<file path="src/rtl/wb_stage.sv">
// Writeback stage: registers the execute result, formats load data, drives the
// register-file write port and bypasses operands. Optional retire counter: WB_INSTRET_EN.
module wb_stage #(
  parameter int REG_SIZE   = 32,
  parameter int NO_OF_REGS = 32,
  parameter int REGW       = $clog2(NO_OF_REGS)
) (
  input  logic                clk_i,
  input  logic                rst_i,
  input  logic                ex_valid_i,
  input  logic                ex_reg_we_i,
  input  logic [REGW-1:0]     ex_rd_i,
  input  logic [1:0]          ex_wb_sel_i,
  input  logic [2:0]          ex_funct3_i,
  input  logic [REG_SIZE-1:0] ex_alu_res_i,
  input  logic [REG_SIZE-1:0] ex_pc_i,
  input  logic [REG_SIZE-1:0] ex_csr_rdata_i,
  input  logic [REG_SIZE-1:0] dmem_rdata_i,
  input  logic                stall_i,
  input  logic                flush_i,
  input  logic [REGW-1:0]     raddr1_i,
  input  logic [REGW-1:0]     raddr2_i,
  input  logic [REG_SIZE-1:0] rdata1_rf_i,
  input  logic [REG_SIZE-1:0] rdata2_rf_i,
  output logic                we_o,
  output logic [REGW-1:0]     waddr_o,
  output logic [REG_SIZE-1:0] wdata_o,
  output logic [REG_SIZE-1:0] fwd_rdata1_o,
  output logic [REG_SIZE-1:0] fwd_rdata2_o
`ifdef WB_INSTRET_EN
  ,
  output logic [63:0]         instret_o
`endif
);

  typedef enum logic [1:0] {
    WB_ALU  = 2'b00,
    WB_LOAD = 2'b01,
    WB_PC4  = 2'b10,
    WB_CSR  = 2'b11
  } wb_sel_e;

  localparam logic [2:0] F3_LB  = 3'b000;
  localparam logic [2:0] F3_LH  = 3'b001;
  localparam logic [2:0] F3_LBU = 3'b100;
  localparam logic [2:0] F3_LHU = 3'b101;

  logic                r_valid;
  logic                r_reg_we;
  logic [REGW-1:0]     r_rd;
  wb_sel_e             r_wb_sel;
  logic [2:0]          r_funct3;
  logic [REG_SIZE-1:0] r_alu_res;
  logic [REG_SIZE-1:0] r_pc;
  logic [REG_SIZE-1:0] r_csr_rdata;

  logic [1:0]          w_off;
  logic [7:0]          w_byte;
  logic [15:0]         w_half;
  logic [REG_SIZE-1:0] w_load_data;
  logic [REG_SIZE-1:0] w_result;
  logic                w_we;

  // NOTE: sequential state uses non-blocking assignments so every register
  // samples pre-edge values regardless of statement order.
  always_ff @(posedge clk_i) begin
    if (rst_i) begin
      r_valid     <= 1'b0;
      r_reg_we    <= 1'b0;
      r_rd        <= '0;
      r_wb_sel    <= WB_ALU;
      r_funct3    <= '0;
      r_alu_res   <= '0;
      r_pc        <= '0;
      r_csr_rdata <= '0;
    end else if (flush_i) begin
      // Only valid matters once killed; payload is left as-is.
      r_valid <= 1'b0;
    end else if (!stall_i) begin
      r_valid     <= ex_valid_i;
      r_reg_we    <= ex_reg_we_i;
      r_rd        <= ex_rd_i;
      r_wb_sel    <= wb_sel_e'(ex_wb_sel_i);
      r_funct3    <= ex_funct3_i;
      r_alu_res   <= ex_alu_res_i;
      r_pc        <= ex_pc_i;
      r_csr_rdata <= ex_csr_rdata_i;
    end
  end

  // NOTE: every always_comb output gets a default first so no path infers a latch.
  always_comb begin
    w_off       = r_alu_res[1:0];
    w_byte      = dmem_rdata_i[{w_off, 3'b000} +: 8];
    w_half      = dmem_rdata_i[{w_off[1], 4'b0000} +: 16];
    w_load_data = dmem_rdata_i;
    unique case (r_funct3)
      F3_LB:   w_load_data = {{(REG_SIZE-8){w_byte[7]}}, w_byte};
      F3_LBU:  w_load_data = {{(REG_SIZE-8){1'b0}}, w_byte};
      F3_LH:   w_load_data = {{(REG_SIZE-16){w_half[15]}}, w_half};
      F3_LHU:  w_load_data = {{(REG_SIZE-16){1'b0}}, w_half};
      default: w_load_data = dmem_rdata_i;
    endcase
  end

  always_comb begin
    w_result = r_alu_res;
    unique case (r_wb_sel)
      WB_ALU:  w_result = r_alu_res;
      WB_LOAD: w_result = w_load_data;
      WB_PC4:  w_result = r_pc + REG_SIZE'(4);
      WB_CSR:  w_result = r_csr_rdata;
      default: w_result = r_alu_res;
    endcase
  end

  // x0 is hardwired to zero, so it is never written and never bypassed.
  assign w_we    = r_valid & r_reg_we & (r_rd != '0);
  assign we_o    = w_we;
  assign waddr_o = r_rd;
  assign wdata_o = w_result;

  assign fwd_rdata1_o = (w_we && (raddr1_i == r_rd)) ? w_result : rdata1_rf_i;
  assign fwd_rdata2_o = (w_we && (raddr2_i == r_rd)) ? w_result : rdata2_rf_i;

`ifdef WB_INSTRET_EN
  logic [63:0] r_instret;

  // An instruction retires when it leaves WB; a stalled one counts once on exit.
  always_ff @(posedge clk_i) begin
    if (rst_i) begin
      r_instret <= '0;
    end else if (r_valid && !stall_i) begin
      r_instret <= r_instret + 64'd1;
    end
  end

  assign instret_o = r_instret;
`endif

endmodule

</file>
<file path="config.mk">
export PLATFORM = ihp-sg13g2
export DESIGN_NAME = wb_stage
export DESIGN_NICKNAME = d
export VERILOG_FILES = /design/src/rtl/wb_stage.sv
export SDC_FILE = /design/constraint.sdc
export NUM_CORES = 1
export LEC_CHECK = 0
export ABC_AREA = 1
export BUFFER_PORTS_ARGS = -buffer_cell sg13g2_buf_4
export CAP_MARGIN = 20
export CORE_ASPECT_RATIO = 1.4
export CORE_MARGIN = 20
export CORE_UTILIZATION = 45
export CTS_BUF_LIST = sg13g2_buf_4
export CTS_CLUSTER_DIAMETER = 60
export DETAILED_ROUTE_END_ITERATION = 8
export PLACE_DENSITY_LB_ADDON = 0.1
export SLEW_MARGIN = 25
export SYNTH_ARGS = -nofsm -noshare
export SYNTH_HDL_FRONTEND = slang
export SYNTH_SLANG_ARGS = --single-unit
</file>
<file path="constraint.sdc">
create_clock -name clk_i -period 4.1 [get_ports clk_i]
set_input_delay 0.41 -clock clk_i [delete_from_list [all_inputs] [get_ports clk_i]]
set_output_delay 0.41 -clock clk_i [all_outputs]
set_load 0.01 [all_outputs]
</file>
==> results of run 1 <==
worst max path at each step:
stage / from / end / cells past startpoint
global placement: r_pc[3] / fwd_rdata2_o[31] / 17
detailed placement: r_pc[3] / fwd_rdata2_o[30] / 17
CTS: r_pc[3] / fwd_rdata2_o[30] / 17
global route: r_pc[3] / fwd_rdata2_o[30] / 17
floorplan: r_pc[3] / fwd_rdata1_o[31] / 16
finish: r_pc[3] / fwd_rdata2_o[30] / 17
stage by stage:
step | setup WS [ns] | hold WS (ns) | total power, mW
floorplan | 1.66 | 0.285 | 1.75
global placement | 1.17 | 0.300 | 2.01
detailed placement | 0.952 | 0.304 | 2.02
CTS | 0.593 | 0.215 | 2.40
global route | 0.196 | 0.202 | 2.49
finish | 0.592 | 0.240 | 2.39
metal layers:
metal / up-vias / part of all wire [%]
Metal1: 4028 / -
Metal2: 3456 / 53
Metal3: 257 / 42
Metal4: 0 / 5.3
Metal5: - / 0
state kept, by name (all words and copies together) (netlist names):
register / count
r_alu_res: 32
r_valid: 1
waddr_o: 5
r_wb_sel: 2
r_reg_we: 1
r_funct3: 3
r_pc: 32
r_csr_rdata: 32
cell usage in the layout, fill, tap and decap left out, drive strengths merged:
cell,synthesis,routed
a21o,18,18
a21oi,18,18
a221oi,6,6
a22oi,13,13
and2,1,1
buf,63,423
dfrbpq,108,108
inv,50,54
mux2,58,58
nand2,118,118
nand2b,26,26
nand3,44,44
nand3b,5,5
nand4,24,24
nor2,231,231
nor2b,8,8
nor3,115,115
nor4,2,2
o21ai,19,19
tiehi,1,108
xnor2,2,2
xor2,8,8
layout make-up:
cell class | count | area [um^2] | share of cell area [%]
inverters | 50 | 279 | 1.50
flip-flops and latches | 108 | 5290 | 28.5
multi-input cells | 716 | 6680 | 36.0
clock inverters | 4 | 21.8 | 0.117
tie cells | 108 | 784 | 4.22
repair buffers | 406 | 5260 | 28.3
clock buffers | 17 | 247 | 1.33
critical path: stages, from the launching register on:
cell,delay [ns]
sg13g2_dfrbpq_1,0.21
sg13g2_nand2_2,0.09
sg13g2_nor3_2,0.12
sg13g2_nand4_1,0.27
sg13g2_nor3_2,0.13
sg13g2_nand4_1,0.25
sg13g2_nor3_2,0.19
sg13g2_nand4_1,0.26
sg13g2_nor3_2,0.23
sg13g2_nand4_1,0.32
sg13g2_nor2_2,0.15
sg13g2_nand2_1,0.09
sg13g2_nand2b_1,0.06
sg13g2_nand3_1,0.09
sg13g2_nand2_2,0.07
sg13g2_nand2_1,0.06
sg13g2_o21ai_1,0.07
sg13g2_buf_4,0.15
power breakdown:
group / switching [mW] / total, mW / internal, mW
combinational: 0.224 / 0.479 / 0.255
sequential: 0.0302 / 1.53 / 1.50
clock: 0.232 / 0.387 / 0.155
total: 0.486 / 2.39 / 1.91
cell families after synthesis:
logic type	share of synthesized area [%]
and+or+nand+nor	36.8
buffers and inverters	6.06
DFF	41.5
AOI/OAI and AO/OA	6.21
muxes	8.25
xor gates and xnor gates	1.14
other	0.0569
==> results by stage, run 1 <==
Logic synthesis:
- The average cell area after synthesis is ~14 um^2.
- Synthesis inferred between 100 and 150 register bits.
- The most used standard cell by instance count after synthesis is sg13g2_nor2_1.
- By area the synthesized netlist is led by sg13g2_dfrbpq_1 (41%), sg13g2_nor2_1 (13%), sg13g2_mux2_1 (8.3%).
- The predominant post-synthesis flop cell is sg13g2_dfrbpq_1.
- The synthesized netlist cell count is roughly 940.
- The share of the synthesized area in the top cell type is between 40% and 50%.
- The commonest cells after synthesis are sg13g2_nor2_1 (230), sg13g2_nand2_1 (112), sg13g2_nor3_1 (111).
- The total of warnings raised by yosys is 1.
- The largest total area in the synthesized netlist belongs to sg13g2_dfrbpq_1.
- The post-synthesis instance area is approximately 13000 um^2.
- The number of distinct standard cells referenced by the synthesized netlist is 28.
- The share of the yosys chip area belonging to registers is around 41%.

GRT:
- Metal2 is the most crowded layer.
- Global routing consumed, on the Metal4 layer, less than 1% of the routing resources.
- The remaining global-route overflow is 0.
- The global routing usage on Metal2 is approximately a third.
- The wire length of the first global-routing pass is between 50000 and 60000 um.
- Entering global routing, the biggest net connects 17 pins.
- The global-route Metal3 utilization is roughly 18%.
- The number of global-route vias before repair is approximately 7700.
- The total track usage is about an eighth.
- The initial antenna violation count came to 0.

Floorplan:
- The floorplan has between 50 and 60 rows.
- The x dimension of the die is approximately 180 um.
- The initial core utilization is a little under half.
- The die footprint is 43600 um^2.
- The I/O pin count is 320.
- The region available for standard cell placement spans 27400 um^2.
- The well tap count is 0.
- The floorplan step set the die height to 239 um.

Detailed routing:
- Summed over all layers, the routed wires come to 40500 um.
- The number of design rule violations left after detail routing is 0.
- The wire length on Metal4 is between 2000 and 2500 um.
- After detailed routing, the average wire length per cell comes to 28.7 um.
- The length of routed Metal3 wiring is between 15000 and 20000 um.
- The routed via count is 7741.
- The number of nets with antenna violations after detailed routing is 0.
- The number of DRC markers in iteration 0 is between 400 and 500.
- The detailed router put a total of around 21000 um of wire on Metal2.
- The first detailed-routing pass took 4 iterations.
- The via count normalized by instance count is roughly 5.5.

CTS:
- Clock latency on the worst-skew pair, taken at its later pin, is around 0.30 ns.
- The tree is rooted in a sg13g2_buf_4.
- The number of instances resized during post-cts repair is 0.
- The H-tree was split into 4 levels.
- The clock-pin slew on the worst setup and hold paths is around 0.05 ns.
- The number of hold buffers added after cts is 0.
- TritonCTS built the clock tree.
- The longest clock path from root to sink contains 2 buffers.
- After clock tree synthesis, the setup repair step added 0 buffers.
- The clock net in this run drives a total of ~110 sinks.
- The number of clock buffers inserted by TritonCTS is 17.

Final layout:
- Cells fill approximately 68% of the core in the end.
- The area of all placed cells without fillers is between 15000 and 20000 um^2.
- The signed area change from the synthesized netlist to the final layout is 45.6%.
- The fraction of final layout cells with drive strength greater than 1 is between 20% and 30%.
- The final cell count without fillers is ~1400.
- Counting the fill cells in the layout gives about 1500.
- 0 antenna diodes ended up in the layout.
- At the end of the flow, the number of nets in the layout was roughly 1600.

STA:
- Counting I/O delays and the setup requirement, the final critical path takes between 3 and 4 ns.
- Timing would allow up to 285 MHz.
- The number of failing hold endpoints at the final stage is 0.
- Setup total negative slack on the finished layout was measured at 0 ns.
- Setup violations remaining at the end of the flow were counted as 0.
- The actual transition at the worst max-transition pin is ~0.46 ns.
- The final number of max-transition violations is 0.
- The worst setup skew after layout is 0 ns.
- After layout, the worst path uses ~86% of the clock period.
- The max-fanout violation count is 1.
- The tightest slew margin relative to the limit is between 80% and 90%.
- Setup repair after global routing left no endpoint under its margin.

Worst setup path:
- The required time of the critical path is ~3.7 ns.
- The critical path arrival is ~3.1 ns.
- In this run the critical register-to-register path is captured at r_alu_res[1].
- The setup slack on the worst flop-to-flop path is 3.44 ns.
- The nature of the critical path endpoint is a primary output.
- The worst setup path is launched from a flip-flop.
- The start of the worst register-to-register path is r_alu_res[1].
- The type of the worst setup path is flip-flop to primary output.
- The worst register-to-register path has a depth of 2.
- In this run the worst path has a maximum fanout of 4.

Place:
- The number of placed instances, taps included, is ~1400.
- The number of port buffers is 319.
- At the end of routability-driven placement, the weighted congestion stood at between 0.6 and 0.7.
- Once detailed placement completed, the half-perimeter wirelength came to 35500 um.
- Summing all placed instances gives a cell area of around 18000 um^2.

Status:
- The checks that failed: fanout limit.
- The run finished, with violations left.

Pwr:
- The worst-case IR drop observed on VDD is between 2000 and 3000 uV.
- For this design the static power due to leakage is ~660 nW.
- The total power per unit cell area is between 100 and 150 nW/um^2.

Worst hold path:
- The worst hold path begins at flush_i.
- The worst hold-check path type is input port to flip-flop.
- The cell depth of the worst hold path is 2.
- For hold timing, the worst endpoint is r_valid.

Flow run:
- The number of violations of the max-capacitance limit is 0.
Note: power is estimated with default switching activity, not from simulation.
==> run 2: changes to the inputs <==
--- a/constraint.sdc
+++ b/constraint.sdc
@@ -3,2 +3,2 @@
 set_output_delay 0.41 -clock clk_i [all_outputs]
-set_load 0.01 [all_outputs]
+set_load 0.02 [all_outputs]
==> run 2 against run 1 <==
Compared with the run above:
- sequential power about the same
- power is 0.81% higher
- routed wire length is 1.4% lower
- die area is the same
- sequential cell count unchanged
- the flow still finishes with violations (fanout limit)
- core utilization about the same
- critical endpoint unchanged
- via count decreased by 1.6%
- clock power fell by 1%
==> results by stage, run 2 (same netlist as run 1, synthesis figures left out) <==
Place:
- The number of port buffers is 319 (unchanged).
- The placed cell area is 18300 um^2 (about the same).
- The last weighted congestion value of the routability-driven placer was 0.636 (+0.84%).
- The final HPWL from detailed placement is 35300 um (-0.58%).
- The placement-stage worst setup slack is 0.980 ns (+0.0282 ns).

Final layout:
- The sequential cell area is 5290 um^2 (unchanged).
- The library cell used most frequently in the layout, excluding fill and tap cells, is sg13g2_buf_4.
- The largest registers in the layout are r_alu_res: 32 flops, r_csr_rdata: 32 flops, r_pc: 32 flops.
- The area of all placed cells without fillers was 18600 um^2 (about the same).
- The count of antenna diodes in the layout came to 0 (unchanged).
- The fill cell instance count of the final layout is 1497 (+0.74%).
- The number of nets in the finished design is 1626 (+0.062%).
- In the layout the commonest cells are sg13g2_buf_4 (336), sg13g2_nor2_1 (230), sg13g2_nand2_1 (112).
- The fraction of final layout cells with drive strength greater than 1 is 24.8% (-0.089 points).
- The signed area change from the synthesized netlist to the final layout was 45.6% (about the same).
- The multi-input logic area is 6680 um^2 (unchanged).

Floorplan:
- The area of the core region was 27400 um^2 (unchanged).
- The standard-cell row count is 51 (unchanged).
- The well tap count is 0 (unchanged).
- The x dimension of the die came to 182 um (unchanged).
- The die extent in y was 239 um (unchanged).
- The die footprint is 43600 um^2 (unchanged).
- The initial core utilization is 46.6% (unchanged).
- The I/O pin count is 320 (unchanged).

Worst hold path:
- The cell depth of the worst hold path is 2 (unchanged).
- The startpoint identified for the worst hold timing path is flush_i.
- The worst hold-check path type is input port to flip-flop.
- The worst min-delay path endpoint is r_valid.

STA:
- The post-route fraction of the period consumed by the critical path is 84.1% (-1.4 points).
- The max-fanout violation count is 1 (unchanged).
- The actual transition at the worst max-transition pin is 0.562 ns (+0.0998 ns).
- The worst setup skew after layout is 0 ns (unchanged).
- The maximum achievable frequency was 290 MHz (+1.7%).
- The number of failing hold endpoints at the final stage is 0 (unchanged).
- The setup total negative slack is 0 ns (unchanged).
- The final critical path time including I/O delays and setup came to 3.45 ns (-0.0589 ns).
- The worst slack on hold paths was 0.239 ns (-0.00121 ns).
- The count of endpoints failing setup in the final report is 0 (unchanged).
- Setup repair after global routing left no endpoint under its margin.
- The final number of max-transition violations came to 0 (unchanged).
- The tightest slew margin relative to the limit is 77.6% (-4.0 points).
- The setup slack of the critical path after layout is 0.651 ns (+0.0589 ns).

CTS:
- Clock tree synthesis selected as its root buffer the cell sg13g2_buf_4.
- The level count of the clock H-tree is 4 (unchanged).
- The maximum root-to-sink buffer count came to 2 (unchanged).
- The number of hold buffers added after cts is 0 (unchanged).
- The number of setup buffers added after CTS is 0 (unchanged).
- The TritonCTS clock tree is done.
- The number of instances resized during post-cts repair was 0 (unchanged).
- The clock latency on the worst-skew pair came to 0.29 ns (about the same).
- The sink count of the clock tree is 108 (unchanged).
- The clock-pin slew on the worst setup and hold paths is 0.05 ns (about the same).
- The number of clock buffers inserted by TritonCTS is 17 (unchanged).

Pwr:
- The maximum VDD drop is 2450 uV (-15%).
- The logic gate share of total power was 20.9% (+0.9 points).
- The net switching component of the power is 0.504 mW (+3.8%).
- The internal power component is 1.91 mW (about the same).
- The switching portion of total power came to 20.9% (+0.60 points).
- The part of the total power dissipated in the clock network is 15.9% (-0.3 points).
- The total power per unit cell area is 130 nW/um^2 (+0.78%).
- The cell leakage power came to 655 nW (-0.48%).
- The power after layout is 2.41 mW (+0.81%).
- The relative contribution of sequential cells to total power is 63.3% (-0.5 points).

Detailed routing:
- The routed length per instance is 28.3 um (-1.5%).
- The total length of routed wires came to 39900 um (-1.4%).
- The number of DRC markers in iteration 0 is 486 (+2.3%).
- The via count normalized by instance count is 5.40 (-1.7%).
- The routed via count is 7614 (-1.6%).
- The number of design rule violations left after detail routing came to 0 (unchanged).
- The number of search-and-repair iterations in the first detailed-routing pass is 4 (unchanged).
- The number of nets with antenna violations after detailed routing was 0 (unchanged).

Worst setup path:
- The endpoint of the lowest-slack register-to-register path is r_alu_res[1].
- The nature of the critical path endpoint is a primary output.
- The setup slack on the worst flop-to-flop path is 3.48 ns (+0.04 ns).
- The signal on the critical path passes through nand2_2, nor3_2, nand4_1, nor3_2, nand4_1, nor3_2, nand4_1, nor3_2, nand4_1, nor2_2, nand2_1, nand2b_1, nand3_1, nand2_2, nand2_1, o21ai_1, buf_4.
- The stage delay of the slowest cell on the critical path is 0.32 ns (about the same).
- The required time of the critical path is 3.69 ns (about the same).
- The nature of the critical path startpoint is a flip-flop.
- On the critical path, the stage with the largest delay is an instance of sg13g2_nand4_1.
- The critical path arrival is 3.04 ns (-0.06 ns).
- The cell count of the worst reg-to-reg path came to 2 (unchanged).
- The type of the worst setup path is flip-flop to primary output.
- The largest fanout on the critical path is 4 (unchanged).
- The start of the worst register-to-register path is r_alu_res[1].

Status:
- The checks that failed: fanout limit.
- The run finished, with violations left.

GRT:
- The wire length of the first global-routing pass was 58700 um (-1.3%).
- The total track usage came to 12.2% (-0.14 points).
- The remaining global-route overflow was 0 (unchanged).
- The number of global-route vias before repair is 7838 (+1.4%).
- The initial antenna violation count is 0 (unchanged).
- The largest net degree at the start of global routing is 17 (unchanged).

Flow run:
- The number of violations of the max-capacitance limit is 0 (unchanged).
run 2: cell types whose count changed in the layout (fill, tap and decap cells not counted):
cell / before / now
sg13g2_buf_1: 86 / 88
sg13g2_buf_2: 1 / 0
run 2: stage by stage:
| step | util [%] | std cells |
|---|---|---|
| 6_report | 67.8 | 1410 |
| 3_3_place_gp | 66.8 | 1389 |
| 5_1_grt | 67.8 | 1410 |
| 4_1_cts | 67.8 | 1410 |
| 3_5_place_dp | 66.8 | 1389 |
| 2_1_floorplan | - | 1045 |
run 2: final cells by class:
class	instances	area share, %
multi-input cells	716	36.0
inverters	50	1.50
repair buffers	407	28.4
flip-flops and latches	108	28.5
clock inverters	4	0.117
tie cells	108	4.22
clock buffers	17	1.33
run 2: power by group through the flow:
| stage | sequential (mW) | combinational [mW] | clock [mW] |
|---|---|---|---|
| 2_1_floorplan | 1.54 | 0.235 | 0 |
| 3_3_place_gp | 1.54 | 0.494 | 0 |
| 3_5_place_dp | 1.55 | 0.501 | 0 |
| 4_1_cts | 1.52 | 0.503 | 0.396 |
| 5_1_grt | 1.53 | 0.548 | 0.434 |
| 6_report | 1.53 | 0.503 | 0.383 |
run 2: per-layer routing:
metal | GRT usage, % | wire length [um]
Metal2 | 31.3 | 21000
Metal5 | 0 | 0
Metal4 | 1.29 | 2070
Metal3 | 18.0 | 16900
run 2: how the worst max path moves through the flow:
stage / start / endpoint / slack (ns) / depth (start not counted)
3_3_place_gp: r_pc[3] / fwd_rdata2_o[31] / 1.16 / 17
3_5_place_dp: r_pc[3] / fwd_rdata2_o[30] / 0.98 / 17
4_1_cts: r_pc[3] / fwd_rdata2_o[30] / 0.64 / 17
5_1_grt: r_pc[2] / fwd_rdata2_o[30] / 0.25 / 17
2_1_floorplan: r_pc[3] / fwd_rdata1_o[25] / 1.56 / 14
6_report: r_pc[3] / fwd_rdata2_o[30] / 0.65 / 17
run 2: critical path, delay by kind of cell, from the launching register on:
kind | cells | cell delay, ns
buf+inv | 1 | 0.14
compound gates | 1 | 0.06
simple gates | 15 | 2.32
flops | 1 | 0.21
